### src/rtl/fp_mul_pkg.sv
// -----------------------------------------------------------------------------
// fp_mul_pkg
// Shared definitions for the single-precision multiplier dispatcher:
//   st_t            dispatcher FSM state encoding
//   QNAN            canonical quiet NaN returned when the watchdog fires
//   field constants sign / exponent / mantissa widths and bit offsets
// -----------------------------------------------------------------------------
package fp_mul_pkg;

   typedef enum logic [1:0] {
      StIdle  = 2'd0,
      StIssue = 2'd1,
      StWait  = 2'd2,
      StDrain = 2'd3
   } st_t;

   localparam logic [31:0] QNAN = 32'h7FC0_0000;

   localparam int unsigned SIGN_BIT = 31;
   localparam int unsigned EXP_W    = 8;
   localparam int unsigned EXP_LSB  = 23;
   localparam int unsigned MANT_W   = 23;
   localparam int unsigned MANT_LSB = 0;

endpackage

### src/rtl/fp_op_fifo.sv
// -----------------------------------------------------------------------------
// fp_op_fifo
// Synchronous operand FIFO (first-word fall-through read port).
// Ports:
//   clk_i    clock, all state on posedge
//   rst_ni   synchronous active-low reset (empties the FIFO)
//   push_i   write wdata_i (ignored when full)
//   pop_i    drop the head entry (ignored when empty)
//   wdata_i  entry to write
//   rdata_o  current head entry
//   count_o  occupancy 0..DEPTH
//   full_o   no free entry
//   empty_o  no valid entry
// DEPTH must be a power of two so the pointers wrap naturally.
// -----------------------------------------------------------------------------
module fp_op_fifo
   import fp_mul_pkg::*;
#(
   parameter int unsigned WIDTH = 64,
   parameter int unsigned DEPTH = 4
) (
   input  logic                     clk_i,
   input  logic                     rst_ni,
   input  logic                     push_i,
   input  logic                     pop_i,
   input  logic [WIDTH-1:0]         wdata_i,
   output logic [WIDTH-1:0]         rdata_o,
   output logic [$clog2(DEPTH):0]   count_o,
   output logic                     full_o,
   output logic                     empty_o
);

   localparam int unsigned AW = $clog2(DEPTH);
   localparam int unsigned CW = AW + 1;

   logic [WIDTH-1:0] mem_q [DEPTH];
   logic [AW-1:0]    wr_ptr_q, wr_ptr_d;
   logic [AW-1:0]    rd_ptr_q, rd_ptr_d;
   logic [CW-1:0]    count_q, count_d;
   logic             do_push, do_pop;

   assign full_o  = (count_q == CW'(DEPTH));
   assign empty_o = (count_q == '0);
   assign do_push = push_i && !full_o;
   assign do_pop  = pop_i && !empty_o;
   assign rdata_o = mem_q[rd_ptr_q];
   assign count_o = count_q;

   always_comb begin
      wr_ptr_d = wr_ptr_q;
      rd_ptr_d = rd_ptr_q;
      count_d  = count_q + CW'(do_push) - CW'(do_pop);
      if (do_push) wr_ptr_d = wr_ptr_q + 1'b1;
      if (do_pop)  rd_ptr_d = rd_ptr_q + 1'b1;
   end

   always_ff @(posedge clk_i) begin
      if (!rst_ni) begin
         wr_ptr_q <= '0;
         rd_ptr_q <= '0;
         count_q  <= '0;
      end else begin
         wr_ptr_q <= wr_ptr_d;
         rd_ptr_q <= rd_ptr_d;
         count_q  <= count_d;
      end
   end

   // Storage needs no reset: entries are only read after being written.
   always_ff @(posedge clk_i) begin
      if (do_push) mem_q[wr_ptr_q] <= wdata_i;
   end

endmodule

### src/rtl/fp_mul_dispatcher.sv
// -----------------------------------------------------------------------------
// fp_mul_dispatcher
// Feeds a single-precision multiplier one operand pair at a time from a small
// FIFO and returns each product through a valid/ready output register, in order.
// Ports:
//   clk, rst               clock; synchronous active-low reset
//   a_in, b_in, in_valid   producer operand pair offer
//   in_ready               FIFO has room (low while in reset)
//   mul_op1, mul_op2       registered operands to the multiplier
//   mul_in_rdy             one-cycle start pulse to the multiplier
//   mul_res, mul_res_rdy   multiplier result and its one-cycle strobe
//   out_res, out_valid     captured product, held until out_ready
//   out_ready              consumer accept
//   busy                   FSM not idle or FIFO not empty
//   fifo_count             FIFO occupancy
//   timeout_err            sticky watchdog flag (FP_MUL_TIMEOUT_EN only)
// Build option: define FP_MUL_TIMEOUT_EN to add a WAIT-state watchdog that
// returns QNAN after TIMEOUT_CYCLES cycles without a result strobe.
// -----------------------------------------------------------------------------
module fp_mul_dispatcher
   import fp_mul_pkg::*;
#(
   parameter int unsigned SIZE           = 32,
   parameter int unsigned DEPTH          = 4,
   parameter int unsigned TIMEOUT_CYCLES = 64
) (
   input  logic                   clk,
   input  logic                   rst,
   input  logic [SIZE-1:0]        a_in,
   input  logic [SIZE-1:0]        b_in,
   input  logic                   in_valid,
   output logic                   in_ready,
   output logic [SIZE-1:0]        mul_op1,
   output logic [SIZE-1:0]        mul_op2,
   output logic                   mul_in_rdy,
   input  logic [SIZE-1:0]        mul_res,
   input  logic                   mul_res_rdy,
   output logic [SIZE-1:0]        out_res,
   output logic                   out_valid,
   input  logic                   out_ready,
   output logic                   busy,
`ifdef FP_MUL_TIMEOUT_EN
   output logic [$clog2(DEPTH):0] fifo_count,
   output logic                   timeout_err
`else
   output logic [$clog2(DEPTH):0] fifo_count
`endif
);

   st_t               state_q, state_d;
   logic [SIZE-1:0]   op1_q, op1_d;
   logic [SIZE-1:0]   op2_q, op2_d;
   logic              in_rdy_q, in_rdy_d;
   logic [SIZE-1:0]   res_q, res_d;
   logic              out_valid_q, out_valid_d;

   logic              fifo_push, fifo_pop, fifo_full, fifo_empty;
   logic [2*SIZE-1:0] fifo_head;

`ifdef FP_MUL_TIMEOUT_EN
   localparam int unsigned TW = $clog2(TIMEOUT_CYCLES + 1);
   localparam logic [TW-1:0] TLast = TW'(TIMEOUT_CYCLES - 1);
   logic [TW-1:0] tcnt_q, tcnt_d;
   logic          err_q, err_d;
`endif

   // Gate with rst so no push is advertised while the block is held in reset.
   assign in_ready  = !fifo_full && rst;
   assign fifo_push = in_valid && in_ready;

   fp_op_fifo #(
      .WIDTH (2 * SIZE),
      .DEPTH (DEPTH)
   ) u_fifo (
      .clk_i   (clk),
      .rst_ni  (rst),
      .push_i  (fifo_push),
      .pop_i   (fifo_pop),
      .wdata_i ({a_in, b_in}),
      .rdata_o (fifo_head),
      .count_o (fifo_count),
      .full_o  (fifo_full),
      .empty_o (fifo_empty)
   );

   always_comb begin
      state_d     = state_q;
      fifo_pop    = 1'b0;
      res_d       = res_q;
      out_valid_d = out_valid_q;
`ifdef FP_MUL_TIMEOUT_EN
      tcnt_d      = tcnt_q;
      err_d       = err_q;
`endif
      unique case (state_q)
         StIdle: begin
            if (!fifo_empty) begin
               fifo_pop = 1'b1;
               state_d  = StIssue;
            end
         end
         StIssue: begin
            state_d = StWait;
`ifdef FP_MUL_TIMEOUT_EN
            tcnt_d  = '0;
`endif
         end
         StWait: begin
            if (mul_res_rdy) begin
               res_d       = mul_res;
               out_valid_d = 1'b1;
               state_d     = StDrain;
`ifdef FP_MUL_TIMEOUT_EN
            end else if (tcnt_q == TLast) begin
               res_d       = QNAN;
               out_valid_d = 1'b1;
               err_d       = 1'b1;
               state_d     = StDrain;
            end else begin
               tcnt_d = tcnt_q + 1'b1;
`endif
            end
         end
         StDrain: begin
            // Leaving DRAIN only on a handshake keeps a gap of at least one cycle
            // between a result strobe and the next start pulse.
            if (out_ready) begin
               out_valid_d = 1'b0;
               if (!fifo_empty) begin
                  fifo_pop = 1'b1;
                  state_d  = StIssue;
               end else begin
                  state_d = StIdle;
               end
            end
         end
         default: state_d = StIdle;
      endcase

      op1_d    = fifo_pop ? fifo_head[2*SIZE-1:SIZE] : op1_q;
      op2_d    = fifo_pop ? fifo_head[SIZE-1:0]      : op2_q;
      in_rdy_d = (state_d == StIssue);
   end

   always_ff @(posedge clk) begin
      if (!rst) begin
         state_q     <= StIdle;
         op1_q       <= '0;
         op2_q       <= '0;
         in_rdy_q    <= 1'b0;
         res_q       <= '0;
         out_valid_q <= 1'b0;
`ifdef FP_MUL_TIMEOUT_EN
         tcnt_q      <= '0;
         err_q       <= 1'b0;
`endif
      end else begin
         state_q     <= state_d;
         op1_q       <= op1_d;
         op2_q       <= op2_d;
         in_rdy_q    <= in_rdy_d;
         res_q       <= res_d;
         out_valid_q <= out_valid_d;
`ifdef FP_MUL_TIMEOUT_EN
         tcnt_q      <= tcnt_d;
         err_q       <= err_d;
`endif
      end
   end

   assign mul_op1    = op1_q;
   assign mul_op2    = op2_q;
   assign mul_in_rdy = in_rdy_q;
   assign out_res    = res_q;
   assign out_valid  = out_valid_q;
   assign busy       = (state_q != StIdle) || !fifo_empty;
`ifdef FP_MUL_TIMEOUT_EN
   assign timeout_err = err_q;
`endif

endmodule

### config.mk
export PLATFORM = asap7
export DESIGN_NAME = fp_mul_dispatcher
export DESIGN_NICKNAME = d
export VERILOG_FILES = /design/src/rtl/fp_mul_pkg.sv /design/src/rtl/fp_op_fifo.sv /design/src/rtl/fp_mul_dispatcher.sv
export SDC_FILE = /design/constraint.sdc
export NUM_CORES = 1
export LEC_CHECK = 0
export ABC_AREA = 1
export BUFFER_PORTS_ARGS = -buffer_cell BUFx3_ASAP7_75t_R
export CAP_MARGIN = 10
export CORE_ASPECT_RATIO = 1.1
export CORE_MARGIN = 1
export CORE_UTILIZATION = 39
export CORNER = TC
export DETAILED_ROUTE_END_ITERATION = 16
export PLACE_DENSITY = 0.7
export SLEW_MARGIN = 10
export SYNTH_ARGS = -nofsm -noshare
export SYNTH_HDL_FRONTEND = slang
export SYNTH_SLANG_ARGS = --single-unit
export TNS_END_PERCENT = 5
### constraint.sdc
# times in ps, capacitances in fF
create_clock -name clk -period 230 [get_ports clk]
set_input_delay 23 -clock clk [delete_from_list [all_inputs] [get_ports clk]]
set_output_delay 23 -clock clk [all_outputs]
set_load 2 [all_outputs]
==> flow_summary_export.csv, run 1 <==
group,metric,value,unit
power_and_ir_drop,p_leak,309,nW
place,dpl_cell_area,266,µm²
sta,slew-limit-headroom,53.5,%
worst_hold_path,hp-class,"primary input to flop",
drt,wl_per_cell,2.23,µm
sta,final.period_utilization,119,%
floorplanning,die_w,25.8,µm
floorplanning,rows,96,
drt,viasPerCell,6.93,
sta,max_freq,3.64,GHz
place,dp_hpwl,3580,µm
sta,setup_violations,322,
power_and_ir_drop,ir_drop,9.20,mV
sta,fin_crit,275,ps
layout,final_common_cell,"DFFHQNx1",
drt,drt_wl_total,5530,µm
sta,fin_hold_ws,5.07,ps
layout,seq_area,106,µm²
place,port-buffer-count,203,
floorplanning,start_util,39.6,%
floorplanning,dieArea,729,µm²
drt,drtPass1Iterations,4,
sta,setup_slack,-44.7,ps
setup_path,arrival,252,ps
synthesis,syn_inst,1748,
run_status,status,"complete, but fails checks",
setup_path,path_delay_family,"flip-flops",
layout,post-route-cell-area,307,µm²
sta,rsz0062_at_grt,"true",
clock_tree,htree_levels,1,
synthesis,syn_nets,1850,
floorplanning,die_h,28.2,µm
flow_run,drv.max_cap_violation_count,0,
synthesis,synthesis.area,244,µm²
synthesis,ys_seq_area_share,43.5,%
sta,hold_viol_final,0,
clock_tree,root_buffer,"BUFx8",
power_and_ir_drop,p_total,9.18,mW
sta,drv_slew,0,
layout,area_growth,26.1,%
floorplanning,pin_count,204,
layout,nFillCells,2810,
synthesis,synth_seq_cells,363,
setup_path,worstPathMaxFanout,4,
floorplanning,core-area,616,µm²
global_routing,overflow,0,
layout,layout-drive-gt1-share,38.8,%
layout,multi_input_area,118,µm²
global_routing,grt_pass1_vias,16300,
drt,via_count,17200,
setup_path,endpoint_kind,"primary output",
setup_path,max_stage_delay,66,ps
setup_path,cp.required,207,ps
setup_path,critPathLaunchType,"flop",
place,place_congestion,0.550,
clock_tree,cts_sinks,363,
setup_path,crit_top_cell,"BUFx3",
sta,clock-skew-final,7.96,ps
global_routing,grt_max_degree,57,
clock_tree,clkLatencyLatePin,90,ps
run_status,violations,"setup timing",
sta,max_slew.worst_pin.slew,149,ps
power_and_ir_drop,power.density,29900,nW/µm²
global_routing,grtUsageTotal,8.87,%
clock_tree,clk_pin_slew,16,ps
layout,n_antenna_cell,0,
drt,ant_nets,0,
setup_path,crit_chain,"INVx2, NOR2x1, BUFx3, NAND2x1, BUFx3",
drt,m3WireLength,2760,µm
setup_path,crit_buf_inv,3,
drt,drt_iter0_drc,296,
drt,wl_m2,2140,µm
synthesis,ys_warn_count,1,
clock_tree,cts_tree,"built",
synthesis,syn-mean-instance-area,0.139,µm²
drt,wl_m4,483,µm
layout,mostFrequentLayoutCells,"DFFHQNx1 (361), BUFx2 (294), OAI21x1 (289), BUFx3 (249), NAND2x1 (207)",
setup_path,worstSetupPathType,"flop to primary output",
drt,drc_errors,0,
global_routing,grt_first_pass_wirelength,8480,µm
synthesis,ys_types,23,
clock_tree,numCtsBuffers,21,
layout,layout.nets,2379,
clock_tree,max-clock-path-buffers,3,
setup_path,slowest_stage,"DFFHQNx1",
==> kinds of logic after synthesis <==
logic type	Yosys count	synth area share (%)
AND/OR/NAND/NOR	466	18.8
AO/OA/AOI/OAI	664	28.9
adder cells (fa/ha/maj)	1	0.0838
XOR/XNOR	2	0.132
buffers and inverters	252	8.62
flip-flops	363	43.5
==> report_power, final <==
group | internal [mW] | switching (mW) | leakage, nW
sequential | 3.25 | 0.527 | 81.5
clock | 0.799 | 0.672 | 13.9
combinational | 2.01 | 1.93 | 214
total | 6.05 | 3.13 | 309
==> worst reg2reg max path: stages, from the launching register on <==
cell and delay (ps):
DFFHQNx1 56, NAND2x1 25, OAI21x1 22, NOR2x2 21
BUFx3 21, BUFx3 19, AND3x1 30, FAx1 26
AOI21x1 16, OA21x2 23
==> registers in the layout, summed over array words and instances, names as in the netlist <==
name,cells
state_q,2
u_fifo.count_o,3
out_valid,1
u_fifo.mem_q,256
out_res,32
mul_op2,32
mul_in_rdy,1
mul_op1,32
u_fifo.rd_ptr_q,2
u_fifo.wr_ptr_q,2
==> stage by stage <==
| stage | std cells | utilization [%] | setup WS (ps) | TNS [ps] |
|---|---|---|---|---|
| 3_5_place_dp | 2125 | 43.3 | -37.1 | -7653 |
| 3_3_place_gp | 2125 | 43.3 | -33.3 | -6339 |
| 6_report | 2482 | 49.9 | -44.7 | -7366 |
| 4_1_cts | 2467 | 49.1 | -49.0 | -5509 |
| 5_1_grt | 2482 | 49.9 | -55.2 | -9815 |
| 2_1_floorplan | 1748 | - | -35.0 | -9809 |
==> final cells by class <==
class | count | share of cell area, %
repair buffers | 641 | 20.4
multi-input cells | 1133 | 38.5
well taps | 192 | 1.82
repair inverters | 1 | 0.0285
clock inverters | 5 | 0.294
clock buffers | 31 | 2.79
flip-flops and latches | 363 | 34.5
inverters | 116 | 1.75
==> per-layer routing <==
layer	part of all wire, %	global-route usage, %	vias to the layer above
M1	-	-	6794
M2	39	20.5	9436
M3	50	19.0	842
M4	8.7	1.84	135
M5	2.6	1.57	0
M6	0	0	0
M7	0	0	-
==> synth_stat cells (all sizes together) <==
library cell	n	area share, %
AND3	4	0.14
FA	1	0.084
BUF	136	6.5
OA21	129	5.4
INV	116	2.1
OAI21	289	14
XOR2	2	0.13
DFFHQN	363	43
AOI21	69	3.3
NOR3	2	0.13
OR3	1	0.036
NAND3	65	4.3
NAND2	226	8.1
NOR2	126	4.6
AO21	177	6.4
AND2	42	1.5
==> path summary, 6_finish.rpt <==
path              slack, ps                    startpoint  cells after the start                           end
hold / removal            5                           rst                      5  u_fifo.count_o[1]$_SDFF_PN0_
setup / recovery        -45  u_fifo.count_o[2]$_SDFF_PN0_                      5                          busy
setup reg to reg        -42  u_fifo.count_o[0]$_SDFF_PN0_                      9  u_fifo.count_o[2]$_SDFF_PN0_
hold reg to reg          50  u_fifo.mem_q[1][0]$_DFFE_PP_                      1  u_fifo.mem_q[1][0]$_DFFE_PP_
==> what timing repair did <==
action / in CTS / in global routing
setup endpoints to repair: 346 / 333
gates cloned: 9 / 7
resized for setup: 75 / 49
hold endpoints to repair: 319 / 0
hold buffers: 291 / 0
pin swaps: 18 / 29
setup buffers: 6 / 9
(Power assumes the default switching activity.)
==> inputs of run 2 (changes only) <==
--- a/config.mk
+++ b/config.mk
@@ -5,7 +5,6 @@
 export SDC_FILE = /design/constraint.sdc
 export NUM_CORES = 1
 export LEC_CHECK = 0
-export ABC_AREA = 1
 export BUFFER_PORTS_ARGS = -buffer_cell BUFx3_ASAP7_75t_R
 export CAP_MARGIN = 10
 export CORE_ASPECT_RATIO = 1.1
==> run 2 against run 1 <==
  * Final area decreased by 5.6%
  * Critical endpoint is now u_fifo.count_o[2]$_SDFF_PN0_
  * Clock-buffer cell count increased by 5
  * Largest cell class is now sequential cells
  * Worst hold slack improved by 0.29 ps
  * The run still ends with setup timing unresolved
  * Critical path type is now flop to flop
  * Via count fell by 4.4%
  * Die area is 4.7% lower
==> flow_summary_export.csv, run 2 <==
group,metric,value,unit
floorplanning,core-area,588,µm²
layout,final_util,49.3,%
synthesis,yosys-top-cells-area,"DFFHQNx1 (46%), OA211x2 (11%), NOR2x1 (9.8%)",
place,port-buffer-count,203,
synthesis,synth_top_area_share,45.8,%
sta,setup_violations,363,
layout,layout-drive-gt1-share,50.8,%
drt,wl_per_cell,2.07,µm
setup_path,slowest_stage,"DFFHQNx1",
worst_hold_path,whs_endpoint,"u_fifo.mem_q[0][41]$_DFFE_PP_",
drt,wl_m2,2010,µm
setup_path,path_delay_family,"simple AND/OR/NAND/NOR gates",
run_status,status,"complete, but fails checks",
layout,seq_area,106,µm²
sta,max_freq,3.36,GHz
power_and_ir_drop,p_leak,279,nW
synthesis,ys_types,25,
synthesis,synthesis.area,231,µm²
global_routing,grt_max_degree,52,
sta,final.period_utilization,129,%
clock_tree,numCtsBuffers,22,
setup_path,arrival,376,ps
setup_path,r2r_end,"u_fifo.count_o[2]$_SDFF_PN0_",
setup_path,endpoint_kind,"flop",
global_routing,grt_first_pass_wirelength,7860,µm
power_and_ir_drop,p_total,9.27,mW
layout,nFillCells,2718,
place,dp.cells,2102,
synthesis,synthArstFlopShare,0,%
synthesis,ys_seq_area_share,45.8,%
clock_tree,htree_levels,1,
layout,layout.nets,2369,
synthesis,yosysMostFrequentCell,"DFFHQNx1",
layout,multi_input_area,101,µm²
place,dp_hpwl,3190,µm
floorplanning,die_h,27.5,µm
drt,drt_wl_total,5120,µm
setup_path,critPathLaunchType,"flop",
synthesis,synth_seq_cells,363,
floorplanning,pin_count,204,
clock_tree,max-clock-path-buffers,3,
setup_path,cp.required,308,ps
clock_tree,clk_pin_slew,18,ps
sta,rsz0062_at_grt,"true",
synthesis,synth_ff_type,"DFFHQNx1",
sta,drv_slew,0,
clock_tree,cts_tree,"built",
layout,area_growth,25.5,%
layout,mostFrequentLayoutCells,"DFFHQNx1 (359), BUFx2 (304), BUFx3 (254), NOR2x1 (244), INVx1 (237)",
drt,viasPerCell,6.66,
run_status,violations,"setup timing",
global_routing,grtUsageTotal,8.50,%
layout,post-route-cell-area,290,µm²
setup_path,reg2reg_from,"state_q[0]$_SDFF_PN0_",
place,pre_cts_ws,-74.3,ps
drt,top_layer,"M5",
synthesis,syn_nets,1841,
drt,drtPass1Iterations,4,
sta,fin_hold_ws,5.36,ps
drt,drc_errors,0,
power_and_ir_drop,ir_drop,8.85,mV
drt,via_count,16400,
clock_tree,cts_sinks,363,
floorplanning,dieArea,694,µm²
synthesis,synth_top_cell_by_area,"DFFHQNx1",
power_and_ir_drop,power.density,31900,nW/µm²
floorplanning,die_w,25.2,µm
clock_tree,clkLatencyLatePin,97,ps
worst_hold_path,min_from,"a_in[9]",
layout,final_cells,2471,
sta,max_slew.worst_pin.slew,125,ps
sta,setup_slack,-67.8,ps
setup_path,cp.depth,8,
global_routing,grt_pass1_vias,15800,
drt,drt_iter0_drc,366,
global_routing,overflow,0,
setup_path,worstSetupPathType,"flop to flop",
synthesis,ys_warn_count,1,
synthesis,syn-mean-instance-area,0.133,µm²
sta,fin_crit,298,ps
synthesis,netlist_top_cells_count,"DFFHQNx1 (363), NOR2x1 (258), INVx1 (238)",
drt,wl_m4,327,µm
setup_path,crit_top_cell,"XNOR2x2",
setup_path,crit_chain,"OR3x1, AND3x1, AO21x1, AND2x4, FAx1, XNOR2x2, XNOR2x2, AND2x2",
floorplanning,start_util,39.3,%
worst_hold_path,hold_depth,5,
setup_path,max_stage_delay,59,ps
flow_run,drv.max_cap_violation_count,0,
setup_path,regToRegSetupSlack,-68,ps
place,dpl_cell_area,252,µm²
floorplanning,rows,94,
drt,m3WireLength,2610,µm
layout,regMostFlops,"u_fifo.mem_q",
sta,hold_viol_final,0,
layout,largest_reg_flops,256,
clock_tree,root_buffer,"BUFx8",
drt,ant_nets,0,
setup_path,rr_worst_depth,8,
setup_path,worstPathMaxFanout,3,
layout,n_antenna_cell,0,
layout,final_common_cell,"DFFHQNx1",
sta,clock-skew-final,9.46,ps
setup_path,crit_buf_inv,0,
place,place_congestion,0.541,
worst_hold_path,hp-class,"primary input to flop",
sta,slew-limit-headroom,60.9,%
sta,setup_tns,-18143,ps
synthesis,syn_inst,1739,
==> run 2: changes by cell type after synthesis, moves of 62 or more <==
cell,previous run,this run
AO21x1,177,44
AO21x2,0,218
AOI21x1,69,1
INVx1,113,238
NAND2x1,225,163
NAND3x1,65,0
NOR2x1,124,258
OA211x2,0,225
OA21x2,129,4
OAI21x1,289,1
OR3x1,1,69
==> run 2: layer usage <==
layer / track usage (%) / up-vias
M4: 1.22 / 181
M7: 0 / -
M3: 18.7 / 711
M5: 2.02 / 0
M6: 0 / 0
M1: - / 6724
M2: 19.1 / 8829
==> run 2: cells by family after synthesis <==
family / Yosys count / synth area share (%)
fa+ha+maj: 1 / 0.0883
simple gates: 508 / 19.5
flops: 363 / 45.8
compound gates: 494 / 23.0
buf+inv: 369 / 11.4
xor+xnor: 4 / 0.278
==> run 2: how the worst max path moves through the flow <==
| stage | startpoint | to | slack [ps] |
|---|---|---|---|
| after floorplan | state_q[1]$_SDFF_PN0_ | u_fifo.count_o[2]$_SDFF_PN0_ | -94 |
| after global placement | state_q[0]$_SDFF_PN0_ | u_fifo.count_o[2]$_SDFF_PN0_ | -73 |
| after detailed placement | state_q[0]$_SDFF_PN0_ | u_fifo.count_o[2]$_SDFF_PN0_ | -74 |
| after CTS | state_q[0]$_SDFF_PN0_ | u_fifo.count_o[2]$_SDFF_PN0_ | -67 |
| after global routing | state_q[0]$_SDFF_PN0_ | u_fifo.count_o[2]$_SDFF_PN0_ | -74 |
| final | state_q[0]$_SDFF_PN0_ | u_fifo.count_o[2]$_SDFF_PN0_ | -68 |
==> run 2: tightest hold or removal path, stage by stage <==
cell and delay (ps):
BUFx2 15, BUFx2 17, BUFx3 16, BUFx2 20, AO21x2 24
==> run 2: cell type report <==
class	count	share of cell area (%)
clock buffers	36	3.49
multi-input cells	1011	34.8
repair buffers	631	19.6
inverters	238	3.59
well taps	188	1.89
flip-flops and latches	363	36.5
clock inverters	4	0.181
==> run 2: what timing repair did <==
action | in CTS | in global routing
resized for setup | 24 | 35
gates cloned | 5 | 6
hold endpoints to repair | 304 | 0
setup buffers | 12 | 5
pin swaps | 5 | 13
endpoints found under the setup margin | 361 | 364
hold buffers | 303 | 0
==> run 2: where the power goes <==
group	internal, mW	total [mW]	leakage, nW	switching (mW)
clock network	0.946	1.64	16.5	0.696
registers	3.23	3.71	81.7	0.486
logic	2.29	3.91	180	1.62
==> inputs of run 3 (changes only) <==
--- a/config.mk
+++ b/config.mk
@@ -6,7 +6,7 @@
 export NUM_CORES = 1
 export LEC_CHECK = 0
 export BUFFER_PORTS_ARGS = -buffer_cell BUFx3_ASAP7_75t_R
-export CAP_MARGIN = 10
+export CAP_MARGIN = 20
 export CORE_ASPECT_RATIO = 1.1
 export CORE_MARGIN = 1
 export CORE_UTILIZATION = 39
@@ -16,5 +16,7 @@
 export SLEW_MARGIN = 10
 export SYNTH_ARGS = -nofsm -noshare
 export SYNTH_HDL_FRONTEND = slang
+export SYNTH_HIERARCHICAL = 1
+export SYNTH_MINIMUM_KEEP_SIZE = 0
 export SYNTH_SLANG_ARGS = --single-unit
 export TNS_END_PERCENT = 5
==> run 3 against run 2 <==
  * Area after synthesis up 1.4%
  * Wire length up 5.7%
  * Clock-buffer cell count down 7
  * Sequential share of layout area about the same
  * Highest routed layer unchanged
  * The run still ends with setup timing unresolved
==> flow_summary_export.csv, run 3 <==
group,metric,value,unit
run_status,status,"complete, but fails checks",
run_status,violations,"setup timing",
synthesis,ys_warn_count,33,
power_and_ir_drop,comb_power_share,40.4,%
place,place_congestion,0.571,
drt,wl_per_cell,2.14,µm
clock_tree,cts_tree,"built",
synthesis,synth_top_area_share,45.4,%
floorplanning,start_util,39.6,%
sta,max_freq,3.02,GHz
layout,final_cells,2535,
setup_path,critPathLaunchType,"flop",
synthesis,synthesis.area,234,µm²
synthesis,yosys-top-cells-area,"DFFHQNx1 (45%), AO21x1 (14%), OA211x2 (8.2%)",
worst_hold_path,hp-class,"primary input to flop",
floorplanning,die_w,25.4,µm
synthesis,synth_seq_cells,365,
drt,via_count,17200,
synthesis,ys_types,28,
sta,setup_slack,-101,ps
layout,layout.nets,2435,
global_routing,grt_max_degree,65,
global_routing,grtUsageTotal,9.10,%
layout,mostFrequentLayoutCells,"AO21x1 (370), DFFHQNx1 (360), BUFx2 (294), BUFx3 (249), INVx1 (236)",
layout,area_growth,24.6,%
power_and_ir_drop,p_leak,287,nW
power_and_ir_drop,ir_drop,8.26,mV
sta,max_slew.worst_pin.slew,193,ps
clock_tree,root_buffer,"BUFx8",
layout,largest_reg_flops,256,
clock_tree,numCtsBuffers,21,
synthesis,syn_nets,1936,
sta,setup_violations,367,
sta,slew-limit-headroom,39.7,%
layout,nFillCells,2822,
synthesis,synth_top_cell_by_area,"DFFHQNx1",
synthesis,syn-mean-instance-area,0.128,µm²
drt,drt_wl_total,5410,µm
place,port-buffer-count,203,
sta,drv_slew,0,
layout,post-route-cell-area,292,µm²
floorplanning,core-area,592,µm²
power_and_ir_drop,seqPwrFrac,43.7,%
global_routing,grt_pass1_vias,16500,
clock_tree,clk_pin_slew,18,ps
floorplanning,pin_count,204,
synthesis,netlist_top_cells_count,"AO21x1 (370), DFFHQNx1 (365), INVx1 (242)",
layout,multi_input_area,104,µm²
setup_path,cp.required,309,ps
setup_path,arrival,410,ps
sta,fin_crit,331,ps
setup_path,endpoint_kind,"flop",
sta,hold_viol_final,0,
power_and_ir_drop,p_switching,2.73,mW
synthesis,yosysMostFrequentCell,"AO21x1",
floorplanning,dieArea,703,µm²
setup_path,worstSetupPathType,"flop to flop",
power_and_ir_drop,power_switching_share,30.6,%
floorplanning,die_h,27.7,µm
power_and_ir_drop,p_int,6.19,mW
synthesis,synth_ff_type,"DFFHQNx1",
layout,n_antenna_cell,0,
synthesis,synthArstFlopShare,0,%
place,dp_hpwl,3450,µm
place,dpl_cell_area,257,µm²
power_and_ir_drop,pwr-share-clk,15.9,%
layout,layout-drive-gt1-share,40.3,%
sta,rsz0062_at_grt,"true",
global_routing,overflow,0,
place,dp.cells,2184,
clock_tree,clkLatencyLatePin,92,ps
drt,drt_iter0_drc,321,
power_and_ir_drop,power.density,30600,nW/µm²
layout,final_common_cell,"AO21x1",
global_routing,grt_first_pass_wirelength,8410,µm
layout,seq_area,107,µm²
synthesis,syn_inst,1834,
drt,drtPass1Iterations,4,
sta,final.period_utilization,144,%
drt,ant_nets,0,
clock_tree,cts_sinks,365,
drt,viasPerCell,6.78,
floorplanning,rows,94,
flow_run,drv.max_cap_violation_count,0,
drt,drc_errors,0,
sta,clock-skew-final,10.1,ps
synthesis,ys_seq_area_share,45.4,%
layout,regMostFlops,"u_fifo/mem_q",
setup_path,worstPathMaxFanout,4,
clock_tree,htree_levels,1,
clock_tree,max-clock-path-buffers,3,
setup_path,regToRegSetupSlack,-101,ps
==> run 3: layer usage <==
layer / up-vias / wire length, µm / GRT usage [%]
M1: 6987 / - / -
M2: 9278 / 2100 / 20.4
M3: 806 / 2780 / 20.3
M4: 127 / 389 / 1.38
M5: 0 / 140 / 1.71
M6: 0 / 0 / 0
M7: - / 0 / 0
==> run 3: kinds of logic after synthesis <==
group / count (synthesis) / synth area share (%)
compound gates: 686 / 29.4
xor+xnor: 4 / 0.274
buf+inv: 392 / 10.3
flops: 365 / 45.4
simple gates: 386 / 14.5
fa+ha+maj: 1 / 0.0871
==> run 3: cell type report <==
| cell class | instances | share of cell area [%] |
|---|---|---|
| flip-flops and latches | 365 | 36.5 |
| multi-input cells | 1078 | 35.8 |
| repair buffers | 623 | 19.1 |
| inverters | 244 | 3.73 |
| clock buffers | 29 | 2.70 |
| well taps | 188 | 1.88 |
| clock inverters | 8 | 0.340 |
==> run 3: power by group through the flow <==
stage               sequential (mW)  clock [mW]  combinational [mW]
floorplan                      3.93           0                2.84
global placement               3.96           0                3.40
detailed placement             3.98           0                3.43
CTS                            3.90        1.43                3.59
global route                   3.95        1.48                3.79
finish                         3.90        1.42                3.61
==> run 3: metrics by stage <==
| step | TNS [ps] | setup WS, ps | hold WS (ps) | power (mW) | util, % |
|---|---|---|---|---|---|
| final | -27236 | -101 | 6.58 | 8.93 | 49.3 |
| after global routing | -30361 | -108 | 2.00 | 9.22 | 49.3 |
| after CTS | -26710 | -102 | 1.94 | 8.92 | 49.1 |
| after detailed placement | -28405 | -113 | 49.8 | 7.41 | 43.5 |
| after global placement | -26610 | -110 | 49.6 | 7.36 | 43.5 |
| after floorplan | -24454 | -135 | 24.9 | 6.76 | - |
==> run 3: final timing paths <==
check	start	end	depth (start not counted)
max	u_fifo/count_o[1]$_SDFF_PN0_	u_fifo/count_o[2]$_SDFF_PN0_	10
min	a_in[20]	u_fifo/mem_q[1][52]$_DFFE_PP_	5
max reg2reg	u_fifo/count_o[1]$_SDFF_PN0_	u_fifo/count_o[2]$_SDFF_PN0_	10
min reg2reg	u_fifo/rd_ptr_q[0]$_SDFFE_PN0P_	flop	2
==> run 3: worst max-delay path, stage by stage (launching register included) <==
cell and delay [ps]:
DFFHQNx2 70, AND3x4 34, AO21x2 29, INVx3 12
INVx2 9, OR2x2 24, AO21x1 26, FAx1 25
XNOR2x2 43, XNOR2x2 29, AND2x2 19
==> run 3: repair_timing <==
action | CTS | global route
pin swaps | 29 | 9
resized for setup | 51 | 12
hold buffers | 292 | 0
endpoints found under the setup margin | 367 | 367
endpoints found under the hold margin | 291 | 0
setup buffers | 9 | 7
gates cloned | 6 | 0
